==> src/rtl/dbtg_pkg.sv <==
// Shared types and default constants for the push-button debounce / toggle-pulse generator.
package dbtg_pkg;

  typedef enum logic [1:0] {
    IDLE      = 2'd0,
    PRESS_CHK = 2'd1,
    HELD      = 2'd2,
    REL_CHK   = 2'd3
  } dbtg_state_e;

  localparam int DEF_DEB_CYCLES = 4;
  localparam int DEF_CNT_W      = 16;
  localparam int DEF_RPT_EN     = 1;
  localparam int DEF_RPT_DLY    = 20;
  localparam int DEF_RPT_PER    = 8;

endpackage

==> src/rtl/sync_2ff.sv <==
// Two-flop synchroniser for a single asynchronous level, synchronous active-high reset.
module sync_2ff (
  input  logic clk,
  input  logic rst,
  input  logic d,
  output logic q
);

  logic s1;

  always_ff @(posedge clk) begin
    if (rst) begin
      s1 <= 1'b0;
      q  <= 1'b0;
    end else begin
      s1 <= d;
      q  <= s1;
    end
  end

endmodule

==> src/rtl/debounce_toggle_gen.sv <==
// Debounces a raw push-button and emits single-cycle toggle-enable pulses, with optional auto-repeat.
//
// state     | meaning
// ----------+-----------------------------------------------------------
// IDLE      | button released, waiting for a synchronised press
// PRESS_CHK | counting consecutive pressed samples before accepting
// HELD      | press accepted; initial pulse on entry, repeat timer live
// REL_CHK   | counting consecutive released samples before accepting
module debounce_toggle_gen
  import dbtg_pkg::*;
#(
  parameter int DEB_CYCLES = DEF_DEB_CYCLES,
  parameter int CNT_W      = DEF_CNT_W,
  parameter int RPT_EN     = DEF_RPT_EN,
  parameter int RPT_DLY    = DEF_RPT_DLY,
  parameter int RPT_PER    = DEF_RPT_PER
) (
  input  logic clk,
  input  logic rst,
  input  logic btn_in,
  input  logic en,
  output logic t_pulse,
  output logic btn_level
);

  localparam logic [CNT_W-1:0] DEB_LAST   = CNT_W'(DEB_CYCLES - 1);
  localparam logic [CNT_W-1:0] RPT_LAST   = CNT_W'(RPT_DLY - 1);
  localparam logic [CNT_W-1:0] RPT_RELOAD = CNT_W'(RPT_DLY - RPT_PER);
  localparam logic [CNT_W-1:0] CNT_MAX    = '1;

  logic             btn_s;
  dbtg_state_e      state, state_nxt;
  logic [CNT_W-1:0] deb_cnt, deb_nxt;
  logic [CNT_W-1:0] rpt_cnt, rpt_nxt;
  logic             t_pulse_nxt, btn_level_nxt;

  sync_2ff u_sync (
    .clk (clk),
    .rst (rst),
    .d   (btn_in),
    .q   (btn_s)
  );

  always_ff @(posedge clk) begin
    if (rst) begin
      state     <= IDLE;
      deb_cnt   <= '0;
      rpt_cnt   <= '0;
      t_pulse   <= 1'b0;
      btn_level <= 1'b0;
    end else begin
      state     <= state_nxt;
      deb_cnt   <= deb_nxt;
      rpt_cnt   <= rpt_nxt;
      t_pulse   <= t_pulse_nxt;
      btn_level <= btn_level_nxt;
    end
  end

  always_comb begin
    state_nxt = state;
    case (state)
      IDLE:      if (btn_s) state_nxt = PRESS_CHK;
      PRESS_CHK: begin
        if (!btn_s)                  state_nxt = IDLE;
        else if (deb_cnt == DEB_LAST) state_nxt = HELD;
      end
      HELD:      if (!btn_s) state_nxt = REL_CHK;
      REL_CHK: begin
        if (btn_s)                    state_nxt = HELD;
        else if (deb_cnt == DEB_LAST) state_nxt = IDLE;
      end
      default:   state_nxt = IDLE;
    endcase
  end

  always_comb begin
    deb_nxt       = '0;
    rpt_nxt       = '0;
    t_pulse_nxt   = 1'b0;
    btn_level_nxt = (state_nxt == HELD) || (state_nxt == REL_CHK);

    if (state_nxt == state) begin
      if ((state == PRESS_CHK && btn_s) || (state == REL_CHK && !btn_s))
        deb_nxt = deb_cnt + 1'b1;
      else
        deb_nxt = deb_cnt;
    end

    // Repeat timer counts only while staying in HELD; any entry restarts it from zero.
    if (state_nxt == HELD) begin
      if (state == PRESS_CHK) begin
        t_pulse_nxt = en;
      end else if (state == HELD) begin
        if ((RPT_EN != 0) && (rpt_cnt == RPT_LAST)) begin
          t_pulse_nxt = en;
          rpt_nxt     = RPT_RELOAD;
        end else if (rpt_cnt != CNT_MAX) begin
          rpt_nxt = rpt_cnt + 1'b1;
        end else begin
          rpt_nxt = rpt_cnt;
        end
      end
    end
  end

endmodule

==> config.mk <==
export PLATFORM = asap7
export DESIGN_NAME = debounce_toggle_gen
export DESIGN_NICKNAME = d
export VERILOG_FILES = /design/src/rtl/dbtg_pkg.sv /design/src/rtl/sync_2ff.sv /design/src/rtl/debounce_toggle_gen.sv
export SDC_FILE = /design/constraint.sdc
export NUM_CORES = 1
export LEC_CHECK = 0
export BUFFER_PORTS_ARGS = -buffer_cell BUFx2_ASAP7_75t_R
export CAP_MARGIN = 10
export CORE_UTILIZATION = 50
export CORNER = BC
export CTS_CLUSTER_DIAMETER = 30
export DETAILED_ROUTE_END_ITERATION = 10
export HOLD_SLACK_MARGIN = 15.0
export PLACE_DENSITY = 0.78
export SLEW_MARGIN = 0
export SYNTH_ARGS = -nofsm -noshare
export SYNTH_HDL_FRONTEND = slang
export SYNTH_HIERARCHICAL = 1
export SYNTH_MINIMUM_KEEP_SIZE = 0
export SYNTH_SLANG_ARGS = --single-unit
==> constraint.sdc <==
# times in ps, capacitances in fF
create_clock -name clk -period 440 [get_ports clk]
set_input_delay 66 -clock clk [delete_from_list [all_inputs] [get_ports clk]]
set_output_delay 66 -clock clk [all_outputs]
set_load 2 [all_outputs]
### After elaboration in Yosys (flattened, before gate mapping)

Cells that the tools add are included.

* div/mod/pow operators: 0
* equal/unequal tests: 9
* $lt $le $gt $ge: 0
* reduce and logical (&&, ||, !) cells: 11
* multipliers: 0
* shift-type cells: 0
* add/sub/neg operators: 2
* multiplexer cells: 12
* bitwise operators: 3

Operators by type and width (count)
* 16-bit by 1-bit adder with 16-bit output (second input constant): 2
* 16-bit by 2-bit equality test with 1-bit output (second input constant): 1
* 16-bit by 5-bit equality test with 1-bit output (second input constant): 1
* 16-bit != test (second input constant): 1
* 2-bit two-way mux: 6
* 2-bit equality test (second input constant): 4
* 4-bit two-way mux: 2
* 2-bit case mux with 4 select lines: 1
* 5-bit OR reduction: 1
* 2-bit OR reduction: 2
* 4-bit OR reduction: 1
* 1-bit two-way mux: 3
* 1-bit inverter: 3
* 2-bit by 1-bit equality test with 1-bit output (second input constant): 1
* 2-bit equality test: 1
* 1-bit logical AND: 2
* 2-bit zero test: 1
* 1-bit logical OR: 2
* 2-bit nonzero test: 1
* 1-bit zero test: 1

* logic and storage cells: 45
* input bits: 4
* output and inout port bits: 2
* memory bits (read-only): 0
* memories: 0
* RAM bits: 0
* bits in registers: 38
* latch bits: 0

### Longest topological paths before layout

Gate-level depths: netlist (run 1).

* depth after elaboration: 7
* depth in mapped cells: 7
* depth with buffers taken out: 6

### Hierarchy

The synthesis (run 1) kept the hierarchy.

By module, submodules not included
* debounce_toggle_gen: times used 1, cells an instance 178, sequential area each 10.206 um^2, area each 24.436 um^2
* sync_2ff: times used 1, cells an instance 6, sequential area each 0.583 um^2, area each 0.919 um^2

### Worst setup path after synthesis (run 1)

Ideal clock, no wire load.

* path type: register to register
* start point: register state[0]
* end point: register deb_cnt[14]
* period minus slack after synthesis: 201.1 ps
* setup time: 14.9 ps
* cell stages (with the launch flop): 8
* arrival time: 186.2 ps
* required time: 425.1 ps
* setup slack: 238.9 ps
* path buffers: 2
* path through: DFFHQNx1 -> BUFx6f -> OR3x1 -> OR3x1 -> BUFx6f -> OR4x1 -> XOR2x2 -> AND2x4

* word-level cells in the longest chain between the ends: 6
* elaborated cells between the ends (all ways): 17
* classes of those cells: 4 x eq/ne; 7 x mux; 1 x bitwise; 5 x reduce/logical

Ends and longest elaborated chain
* from (decl): RTL line debounce_toggle_gen.sv:32 `dbtg_state_e state, state_nxt;`
* from (signal assigned): RTL line debounce_toggle_gen.sv:52 `state <= state_nxt;`
* 2-bit two-way mux (on tied branches): RTL line debounce_toggle_gen.sv:71, debounce_toggle_gen.sv:66
* 2-bit two-way mux (on tied branches): RTL line debounce_toggle_gen.sv:70, debounce_toggle_gen.sv:65
* 2-bit case mux with 4 select lines: RTL line debounce_toggle_gen.sv:62 `case (state)`
* 2-bit equality test: RTL line debounce_toggle_gen.sv:83 `if (state_nxt == state) begin`
* 1-bit inverter (no source line)
* 2-bit OR reduction (no source line)
* to (signal assigned): RTL line debounce_toggle_gen.sv:53 `deb_cnt <= deb_nxt;`
* to (decl): RTL line debounce_toggle_gen.sv:33 `logic [CNT_W-1:0] deb_cnt, deb_nxt;`

Parallel ways exist; a longest one is shown, timed or not.
A chain may end at the register's enable or synchronous reset.

### Worst setup path after layout (run 1)

* start point: register deb_cnt[6]
* end point: register deb_cnt[9]

* word-level cells in the longest chain between the ends: 7
* elaborated cells between the ends (all ways): 10
* classes of those cells: 1 x add/sub; 2 x eq/ne; 5 x mux; 1 x bitwise; 1 x reduce/logical

Ends and longest elaborated chain (RTL line)
* 16-bit by 2-bit equality test with 1-bit output: debounce_toggle_gen.sv:66, debounce_toggle_gen.sv:71
* 2-bit two-way mux (on tied branches): debounce_toggle_gen.sv:71, debounce_toggle_gen.sv:66
* 2-bit two-way mux (on tied branches): debounce_toggle_gen.sv:70, debounce_toggle_gen.sv:65
* 2-bit case mux with 4 select lines: debounce_toggle_gen.sv:62
* 2-bit equality test: debounce_toggle_gen.sv:83
* 1-bit inverter (no source line)
* 2-bit OR reduction (no source line)

Parallel ways exist; a longest one is shown, timed or not.

==> metrics.csv, run 1 <==
metric,value,unit
WHS Endpoint,u_sync/q,
# diodes,0,
Slew @ Worst Pin,84.13,ps
Routed WL,359,um
GRT M2 Usage,12.73,%
Root Buffer,BUFx2,
Syn Area/Cell,0.1378,um^2
cts-stage hold buffer count,0,
CP Max Fanout,16,
Layout Cells excl Fill,245,
routed wire length per instance,1.465,um
power density over the cells,7137,nW/um^2
die area,83.19,um^2
number of clock sinks,37,
insertion delay to the later sink of the worst-skew pair,38,ps
Placed Instances,237,
Reg2Reg Depth,5,
RSZ-0062 raised after global routing,false,
Final GP Congestion,0.5439,
worst r2r dst,deb_cnt[9],
Routed Antenna Nets,0,
GRT Max-Usage Layer,M2,
CTS resizes,0,
Die Y,9.121,um
number of top-level pins,6,
Setup TNS,0,ps
setup ws final,220.0,ps
Tmin final,220.0,ps
Hold Crit Depth,1,
first drt pass iteration count,3,
max-slew violations,0,
synth warn,33,
final hold viol count,0,
Slew headroom,73.71,%
register area share after synthesis,42.55,%
Critical Path AT,259,ps
M3 usage,10.14,%
outcome,"finished, final reports clean",
Critical Path Start Type,flop,
die width,9.121,um
clock slew seen by the registers of the worst setup and hold paths,24,ps
largest net degree at the start of global routing,17,
crit end category,flop,
fraction of the cycle the final worst path needs,50.01,%
port bufs,5,
HP Class,flop to flop,
setup repair bufs after CTS,0,
initial detailed-routing violation count,43,
GRT Resource Usage Total,5.510,%
Max Cap Viol,0,
Static Leak,17.04,nW
syn_nets,188,
"setup slack, reg-to-reg",220,ps
core area,49.66,um^2
Area Growth Syn to Fin,7.877,%
Netlist cell types,27,
Place WS,218.3,ps
"Remaining Overflow, GRT",0,
Layout Utilization,55.08,%
Crit path required time,479,ps
TritonCTS clock tree,done,
share of layout cells above drive strength 1,29.02,%
Max Clock Freq,4545,MHz
M4 global-route usage,2.443,%
number of cell rows,26,
Nets,196,
VDD IR max,1.261,mV
Via density,6.367,
DRC,0,
"FF+latch count, synth",37,
global-route wire length before repair,608,um
dpl hpwl,262.9,um
via count,1560,
Setup CP Type,flop to flop,
Post-Synthesis Cells,184,
number of global-route vias before repair,1428,
endpoints failing setup,0,
Worst Skew,3.113,ps
min-delay src,u_sync/s1,
CTS HTree Levels,2,
initial cell density of the core,51.06,%
worst flop-to-flop path startpoint,deb_cnt[6],
Placement Cell Area,26.77,um^2
Longest Clk Path Bufs,2,
"Cell Area, Synth",25.36,um^2
post-route cell area,27.35,um^2
filler instances,230,
CTS Buf Count,5,
## final cells by class
cell class | count | area (um^2) | area share [%]
clock buffer | 8 | 0.5832 | 2.132
sequential | 37 | 10.79 | 39.45
inverter | 14 | 0.6269 | 2.292
tap | 52 | 1.516 | 5.544
multi-input combinational | 129 | 13.47 | 49.25
timing repair buffer | 5 | 0.3645 | 1.333
## sequential cells by signal, indices dropped and copies added (netlist names)
register	cells
u_sync/q	1
btn_level	1
deb_cnt	16
state	1
rpt_cnt	16
t_pulse	1
u_sync/s1	1
## cell usage in the layout, fill, tap and decap left out, drive strengths merged, types with 6 or more instances in the layout
cell	count
AND4	7
BUF	13
NAND2	12
OA211	7
INV	14
OR4	6
OAI21	12
OR2	9
AND2	10
OR3	17
DFFHQN	37
XOR2	7
NOR2	8
AND3	19
## report_power, final
part / internal, mW / switching (mW)
clock network: 0.0240 / 0.0400
logic: 0.00177 / 0.00296
registers: 0.126 / 0.000374
## cell usage after synthesis, drive strengths merged
library cell / number / area (um^2)
OR4: 6 / 0.6124
NOR2: 8 / 0.6998
NAND2: 12 / 1.050
DFFHQN: 37 / 10.79
AND2: 10 / 0.9914
INV: 14 / 0.6269
OAI21: 12 / 1.400
AO21: 3 / 0.2624
AOI21: 2 / 0.2333
OR2: 9 / 0.8456
OR3: 17 / 1.531
OA21: 3 / 0.3062
BUF: 4 / 0.4666
AND4: 7 / 0.7144
AND3: 19 / 1.677
AND5: 2 / 0.4082
NOR3: 2 / 0.3208
XOR2: 7 / 1.123
OA211: 7 / 0.8165
XNOR2: 3 / 0.4811
## worst max path at each step
| stage | startpoint | end | slack, ps | cells after the start |
|---|---|---|---|---|
| detailed placement | deb_cnt[6] | deb_cnt[9] | 218 | 5 |
| global placement | deb_cnt[6] | deb_cnt[9] | 222 | 5 |
| CTS | state[0] | deb_cnt[14] | 222 | 5 |
| global route | state[0] | deb_cnt[14] | 214 | 5 |
| floorplan | state[0] | deb_cnt[14] | 239 | 7 |
| finish | deb_cnt[6] | deb_cnt[9] | 220 | 5 |
## worst max-delay path: stages (launching register included)
cell and delay (ps):
DFFHQNx1 53, AND4x1 28, AND3x1 23, AO21x1 23
NOR2x1 40, OA211x2 48
## per-layer routing
layer	vias to the layer above	part of all wire, %	wire (um)
M6	0	0	0
M3	64	48	172
M5	0	1.7	6
M2	833	44	159
M1	653	-	-
M7	-	0	0
M4	10	5.8	21
## stage by stage
step | hold slack, ps | power, mW
final | 34.35 | 0.1952
after global routing | 33.89 | 0.2006
after CTS | 34.41 | 0.1961
after detailed placement | 33.48 | 0.1364
after global placement | 33.69 | 0.1363
after floorplan | 32.41 | 0.1358
## cells by family after synthesis
group / after synthesis / share of synthesized area (%)
simple gates: 92 / 34.91
compound gates: 27 / 11.90
xor+xnor: 10 / 6.325
buf+inv: 18 / 4.313
flops: 37 / 42.55
Power figures use the tool's default switching activity.
==> inputs of run 2 (changes only) <==
--- a/config.mk
+++ b/config.mk
@@ -5,6 +5,7 @@
 export SDC_FILE = /design/constraint.sdc
 export NUM_CORES = 1
 export LEC_CHECK = 0
+export ABC_AREA = 1
 export BUFFER_PORTS_ARGS = -buffer_cell BUFx2_ASAP7_75t_R
 export CAP_MARGIN = 10
 export CORE_UTILIZATION = 50
@@ -12,7 +13,7 @@
 export CTS_CLUSTER_DIAMETER = 30
 export DETAILED_ROUTE_END_ITERATION = 10
 export HOLD_SLACK_MARGIN = 15.0
-export PLACE_DENSITY = 0.78
+export PLACE_DENSITY = 0.77
 export SLEW_MARGIN = 0
 export SYNTH_ARGS = -nofsm -noshare
 export SYNTH_HDL_FRONTEND = slang
==> constraint.sdc (replaced) <==
# times in ps, capacitances in fF
create_clock -name clk -period 210 [get_ports clk]
set_input_delay 31.5 -clock clk [delete_from_list [all_inputs] [get_ports clk]]
set_output_delay 31.5 -clock clk [all_outputs]
set_load 2 [all_outputs]
==> metrics.csv, run 2 <==
metric,value,unit,change
outcome,"finished, final reports clean",,unchanged
most frequent cells in the layout,"37 x DFFHQNx1, 36 x INVx1, 32 x NAND2x1, 26 x NOR2x1, 22 x AOI21x1",,"was 37 x DFFHQNx1, 18 x AND3x1, 16 x OR3x1, 13 x INVx1, 13 x BUFx2"
Slew headroom,83.18,%,was 73.71%
power density over the cells,13390,nW/um^2,was 7137 nW/um^2
post-synth top area share,33.45,%,was 42.55%
GRT Resource Usage Total,5.974,%,was 5.510%
cts-stage hold buffer count,6,,was 0
Max Clock Freq,4910,MHz,was 4545 MHz
VDD IR max,3.289,mV,was 1.261 mV
largest net degree at the start of global routing,13,,was 17
die area,100.6,um^2,was 83.19 um^2
switching part of the total power,21.38,%,was 22.22%
insertion delay to the later sink of the worst-skew pair,40,ps,was 38 ps
via count,1987,,"was 1,560"
Tmin final,203.7,ps,was 220.0 ps
TritonCTS clock tree,done,,unchanged
CP cell instances,INVx1 -> XOR2x2 -> NOR2x2 -> NAND3x2 -> NOR2x2 -> NAND2x2 -> AND3x2,,was AND4x1 -> AND3x1 -> AO21x1 -> NOR2x1 -> OA211x2
Post-Synthesis Cells,254,,was 184
Max Cap Viol,0,,unchanged
initial detailed-routing violation count,14,,was 43
Slowest cell on crit path,DFFHQNx1,,unchanged
Placed Instances,316,,was 237
Die Y,10.03,um,was 9.121 um
Clk network pwr share,40.4,%,was 32.8%
number of cell rows,29,,was 26
Crit path required time,241,ps,was 479 ps
Routed WL,457,um,was 359 um
Pint,373.8,uW,was 151.8 uW
final hold viol count,0,,unchanged
Netlist cell types,32,,was 27
Root Buffer,BUFx2,,unchanged
setup ws final,6.347,ps,was 220.0 ps
Slew @ Worst Pin,53.82,ps,was 84.13 ps
worst r2r dst,deb_cnt[10],,was deb_cnt[9]
dpl hpwl,355.6,um,was 262.9 um
fraction of the cycle the final worst path needs,96.98,%,was 50.01%
worst flop-to-flop path startpoint,u_sync/q,,was deb_cnt[6]
CP Max Fanout,8,,was 16
crit end category,flop,,unchanged
Critical Path Start Type,flop,,unchanged
leading area contributor after synthesis,DFFHQNx1,,unchanged
share of layout cells above drive strength 1,25.00,%,was 29.02%
max-slew violations,0,,unchanged
Reg2Reg Depth,7,,was 5
Static Leak,21.06,nW,was 17.04 nW
"CP delay by family, top",simple AND/OR/NAND/NOR gates,,unchanged
RSZ-0062 raised after global routing,false,,unchanged
Reg power frac,55.8,%,was 64.8%
Critical Path AT,235,ps,was 259 ps
CP bufs+invs,1,,was 0
Comb pwr share,3.8,%,was 2.4%
number of top-level pins,6,,unchanged
synth top area cells,"DFFHQNx1 33%, NAND2x1 8.7%, AOI21x1 8.0%",,"was DFFHQNx1 43%, AND3x1 6.2%, OAI21x1 5.5%"
number of clock sinks,37,,unchanged
Setup TNS,0,ps,unchanged
Main synth FF type,DFFHQNx1,,unchanged
register area share after synthesis,33.45,%,was 42.55%
Setup CP Type,flop to flop,,unchanged
core area,62.58,um^2,was 49.66 um^2
first drt pass iteration count,2,,was 3
synth warn,33,,unchanged
Via density,6.021,,was 6.367
Worst Skew,4.530,ps,was 3.113 ps
HP Class,primary input to flop,,was flop to flop
endpoints failing setup,0,,unchanged
max incr delay on CP,38,ps,was 53 ps
Setup crit end,deb_cnt[10],,was deb_cnt[9]
Most common cell on crit path,NOR2x2,,
Syn Area/Cell,0.1270,um^2,was 0.1378 um^2
DRC,0,,unchanged
Crit path depth,7,,was 5
routed wire length per instance,1.385,um,was 1.465 um
Final GP Congestion,0.5440,,was 0.5439
most instantiated cells after synthesis,"37 x DFFHQNx1, 36 x INVx1, 32 x NAND2x1, 26 x NOR2x1, 22 x AOI21x1",,"was 37 x DFFHQNx1, 18 x AND3x1, 16 x OR3x1, 13 x INVx1"
die width,10.03,um,was 9.121 um
"Cell Area, Synth",32.25,um^2,was 25.36 um^2
fraction of registers with async set/reset,0,%,unchanged
CTS resizes,0,,unchanged
# diodes,0,,unchanged
setup repair bufs after CTS,0,,unchanged
Place WS,7.858,ps,was 218.3 ps
most common cell in the netlist,DFFHQNx1,,unchanged
port bufs,5,,unchanged
Setup crit start,u_sync/q,,was deb_cnt[6]
number of global-route vias before repair,1865,,"was 1,428"
clock slew seen by the registers of the worst setup and hold paths,27,ps,was 24 ps
Largest regs,"deb_cnt: 16 flops, rpt_cnt: 16 flops",,unchanged
NetSw,101.7,uW,was 43.38 uW
Routed Antenna Nets,0,,unchanged
CTS Buf Count,5,,unchanged
"Remaining Overflow, GRT",0,,unchanged
initial cell density of the core,51.54,%,was 51.06%
global-route wire length before repair,776,um,was 608 um
"setup slack, reg-to-reg",6,ps,was 220 ps
"commonest non-fill, non-tap cell in the layout",DFFHQNx1,,unchanged
CTS HTree Levels,2,,unchanged
Layout Cells excl Fill,330,,was 245
Area Growth Syn to Fin,10.08,%,was 7.877%
"FF+latch count, synth",37,,unchanged
syn_nets,258,,was 188
Nets,275,,was 196
Longest Clk Path Bufs,2,,unchanged
## run 2: changes by cell type after synthesis, sizes merged, moves of 7 or more
| cell | before | now |
|---|---|---|
| AND4 | 7 | 15 |
| INV | 14 | 40 |
| AOI21 | 2 | 22 |
| OA211 | 7 | 0 |
| NAND2 | 12 | 34 |
| OR3 | 17 | 0 |
| OR2 | 9 | 1 |
| NOR2 | 8 | 33 |
## run 2: worst min path at each step
stage | start | end | slack [ps] | cells past startpoint
3_3_place_gp | u_sync/s1 | u_sync/q | 37 | 1
3_5_place_dp | u_sync/s1 | u_sync/q | 37 | 1
6_report | en | t_pulse | 24 | 5
4_1_cts | en | t_pulse | 23 | 5
2_1_floorplan | rst | u_sync/q | 26 | 1
5_1_grt | en | t_pulse | 24 | 5
## run 2: final cells by class
class / instances / area [um^2]
Tap cell: 58 / 1.691
Sequential cell: 37 / 10.79
Multi-Input combinational cell: 170 / 18.97
Inverter: 40 / 1.823
Fill cell: 314 / 27.08
Timing Repair Buffer: 17 / 1.327
Clock buffer: 8 / 0.9040
## run 2: per-stage QoR
step                      cell area (um^2)  utilization, %  power (mW)  hold slack [ps]
after CTS                            35.50           56.73      0.4787            22.96
after detailed placement             34.16           54.59      0.2917            36.84
after global placement               34.16           54.59      0.2915            37.13
after floorplan                      32.25               -      0.2881            26.02
final                                35.50           56.73      0.4755            23.61
after global routing                 35.50           56.73      0.4847            23.62
## run 2: power by group through the flow
stage,registers (mW),logic [mW],clock network [mW]
floorplan,0.276,0.0121,0
global placement,0.276,0.0155,0
detailed placement,0.276,0.0156,0
CTS,0.265,0.0180,0.195
global route,0.265,0.0188,0.200
finish,0.265,0.0180,0.192
## run 2: routing by layer
metal,wire [um],global-route usage (%),vias up
M6,0,0,0
M7,0,0,-
M2,198,13.57,1068
M5,10,2.043,0
M3,221,11.72,58
M1,-,-,848
M4,26,1.714,13
## run 2: worst reg2reg max path, stage delays in order, from the launching register on
cell and delay (ps):
DFFHQNx1 38, INVx1 14, XOR2x2 33, NOR2x2 21, NAND3x2 36, NOR2x2 18
NAND2x2 13, AND3x2 21
## run 2: logic make-up (layout without fill, tap and decap cells)
family                    after synthesis  after routing  synth area share [%]
AOI/OAI and AO/OA                      38             38                 13.47
xor gates and xnor gates               11             11                 5.470
buffers and inverters                  47             65                 7.731
DFF                                    37             37                 33.45
and+or+nand+nor                       121            121                 39.87
==> inputs of run 3 (changes only) <==
--- a/config.mk
+++ b/config.mk
@@ -13,6 +13,7 @@
 export CTS_CLUSTER_DIAMETER = 30
 export DETAILED_ROUTE_END_ITERATION = 10
 export HOLD_SLACK_MARGIN = 15.0
+export MAX_ROUTING_LAYER = M5
 export PLACE_DENSITY = 0.77
 export SLEW_MARGIN = 0
 export SYNTH_ARGS = -nofsm -noshare
==> metrics.csv, run 3 (same netlist as run 2, synthesis figures left out) <==
metric,value,unit,change
clock slew seen by the registers of the worst setup and hold paths,24,ps,was 27 ps
CP Max Fanout,8,,unchanged
"Remaining Overflow, GRT",0,,unchanged
filler instances,338,,was 314
wl on M2,205,um,was 198 um
max incr delay on CP,38,ps,about the same
final hold viol count,0,,unchanged
Setup TNS,0,ps,unchanged
CP cell instances,INVx1 -> XOR2x2 -> NOR2x2 -> NAND3x2 -> NOR2x2 -> NAND2x2 -> AND3x2,,unchanged
routed wire length per instance,1.356,um,was 1.385 um
Tmin final,201.4,ps,was 203.7 ps
Slew headroom,83.07,%,was 83.18%
Slowest cell on crit path,DFFHQNx1,,unchanged
Longest Clk Path Bufs,2,,unchanged
Max Clock Freq,4964,MHz,was 4910 MHz
share of layout cells above drive strength 1,24.72,%,was 25.00%
Nets,275,,unchanged
Die Y,10.03,um,unchanged
Critical Path Start Type,flop,,unchanged
routed length on M3,209,um,was 221 um
number of clock sinks,37,,unchanged
Hold Crit Depth,5,,unchanged
Max Cap Viol,0,,unchanged
crit end category,flop,,unchanged
core area,62.58,um^2,unchanged
Via density,5.918,,was 6.021
dpl hpwl,341.8,um,was 355.6 um
Worst Skew,3.323,ps,was 4.530 ps
insertion delay to the later sink of the worst-skew pair,38,ps,was 40 ps
Area Growth Syn to Fin,8.996,%,was 10.08%
CTS resizes,0,,unchanged
CTS Buf Count,5,,unchanged
max-slew violations,0,,unchanged
Setup crit start,u_sync/q,,unchanged
most frequent cells in the layout,"37 x DFFHQNx1, 36 x INVx1, 32 x NAND2x1, 26 x NOR2x1, 22 x AOI21x1",,unchanged
global-route wire length before repair,798,um,was 776 um
endpoints failing setup,0,,unchanged
Slew @ Worst Pin,54.17,ps,was 53.82 ps
die width,10.03,um,unchanged
GRT Resource Usage Total,7.931,%,was 5.974%
CP bufs+invs,1,,unchanged
Reg2Reg Depth,7,,unchanged
HP Class,primary input to flop,,unchanged
via count,1947,,"was 1,987"
initial detailed-routing violation count,30,,was 14
Layout Utilization,56.17,%,was 56.73%
power density over the cells,11850,nW/um^2,"was 13,390 nW/um^2"
TritonCTS clock tree,done,,unchanged
initial cell density of the core,51.54,%,unchanged
RSZ-0062 raised after global routing,false,,unchanged
fraction of the cycle the final worst path needs,95.92,%,was 96.98%
Routed Antenna Nets,0,,unchanged
Root Buffer,BUFx2,,unchanged
Crit path required time,240,ps,was 241 ps
Final GP Congestion,0.5706,,was 0.5440
port bufs,5,,unchanged
Most common cell on crit path,NOR2x2,,unchanged
highest routed layer,M5,,unchanged
min-delay src,en,,unchanged
outcome,"finished, final reports clean",,unchanged
die area,100.6,um^2,unchanged
Routed WL,446,um,was 457 um
Largest regs,"deb_cnt: 16 flops, rpt_cnt: 16 flops",,unchanged
CTS HTree Levels,2,,unchanged
# diodes,0,,unchanged
number of top-level pins,6,,unchanged
largest net degree at the start of global routing,13,,unchanged
DRC,0,,unchanged
Static Leak,20.70,nW,was 21.06 nW
M4 wire len,21,um,was 26 um
Setup CP Type,flop to flop,,unchanged
first drt pass iteration count,2,,unchanged
worst flop-to-flop path startpoint,u_sync/q,,unchanged
number of global-route vias before repair,1907,,"was 1,865"
Crit path depth,7,,unchanged
Critical Path AT,232,ps,was 235 ps
"CP delay by family, top",simple AND/OR/NAND/NOR gates,,unchanged
number of cell rows,29,,unchanged
VDD IR max,2.837,mV,was 3.289 mV
"commonest non-fill, non-tap cell in the layout",DFFHQNx1,,unchanged
## run 3: changes by cell type in the layout (fill, tap and decap cells not counted)
cell / previous run / this run
BUFx12: 2 / 0
BUFx4f: 0 / 1
## run 3: worst min-delay path: stages
cell and delay [ps]:
BUFx2 11, BUFx2 12, AND3x1 12, OAI21x1 5, NOR2x1 6
## run 3: final timing paths
check,endpoint,slack [ps]
worst max register to register,deb_cnt[10],9
worst min-delay path,t_pulse,25
worst max-delay path,deb_cnt[10],9
worst min register to register,u_sync/q,37
## run 3: per-layer routing
metal,global-route usage [%],vias up
M7,-,-
M6,-,0
M5,2.000,0
M4,1.796,10
M3,11.35,48
M2,14.58,1042
M1,-,847
## run 3: timing repair
action	CTS	global route
hold endpoints to repair	3	1
hold buffers	5	1
setup buffers	0	0
## run 3: final cells by class
| class | count | area [um^2] | share of cell area (%) |
|---|---|---|---|
| multi-input cells | 170 | 18.97 | 53.96 |
| flip-flops and latches | 37 | 10.79 | 30.69 |
| inverters | 40 | 1.823 | 5.185 |
| well taps | 58 | 1.691 | 4.811 |
| repair buffers | 17 | 1.327 | 3.774 |
| clock buffers | 7 | 0.5540 | 1.576 |
## run 3: report_power, final
part / switching [mW] / internal [mW] / leakage (nW)
clock: 0.0836 / 0.0497 / 0.348
sequential: 0.000947 / 0.264 / 6.10
combinational: 0.0108 / 0.00726 / 14.2
## run 3: per-stage QoR
stage                     setup slack, ps  power, mW  hold slack [ps]  cells  instance area (um^2)
after floorplan                     21.69     0.2881            26.02    254                 32.25
after global placement              13.28     0.2915            37.14    316                 34.16
after detailed placement            9.042     0.2916            36.88    316                 34.16
after CTS                           10.02     0.4192            15.05    328                 35.08
after global routing                2.170     0.4271            25.26    329                 35.15
final                               8.562     0.4164            25.19    329                 35.15
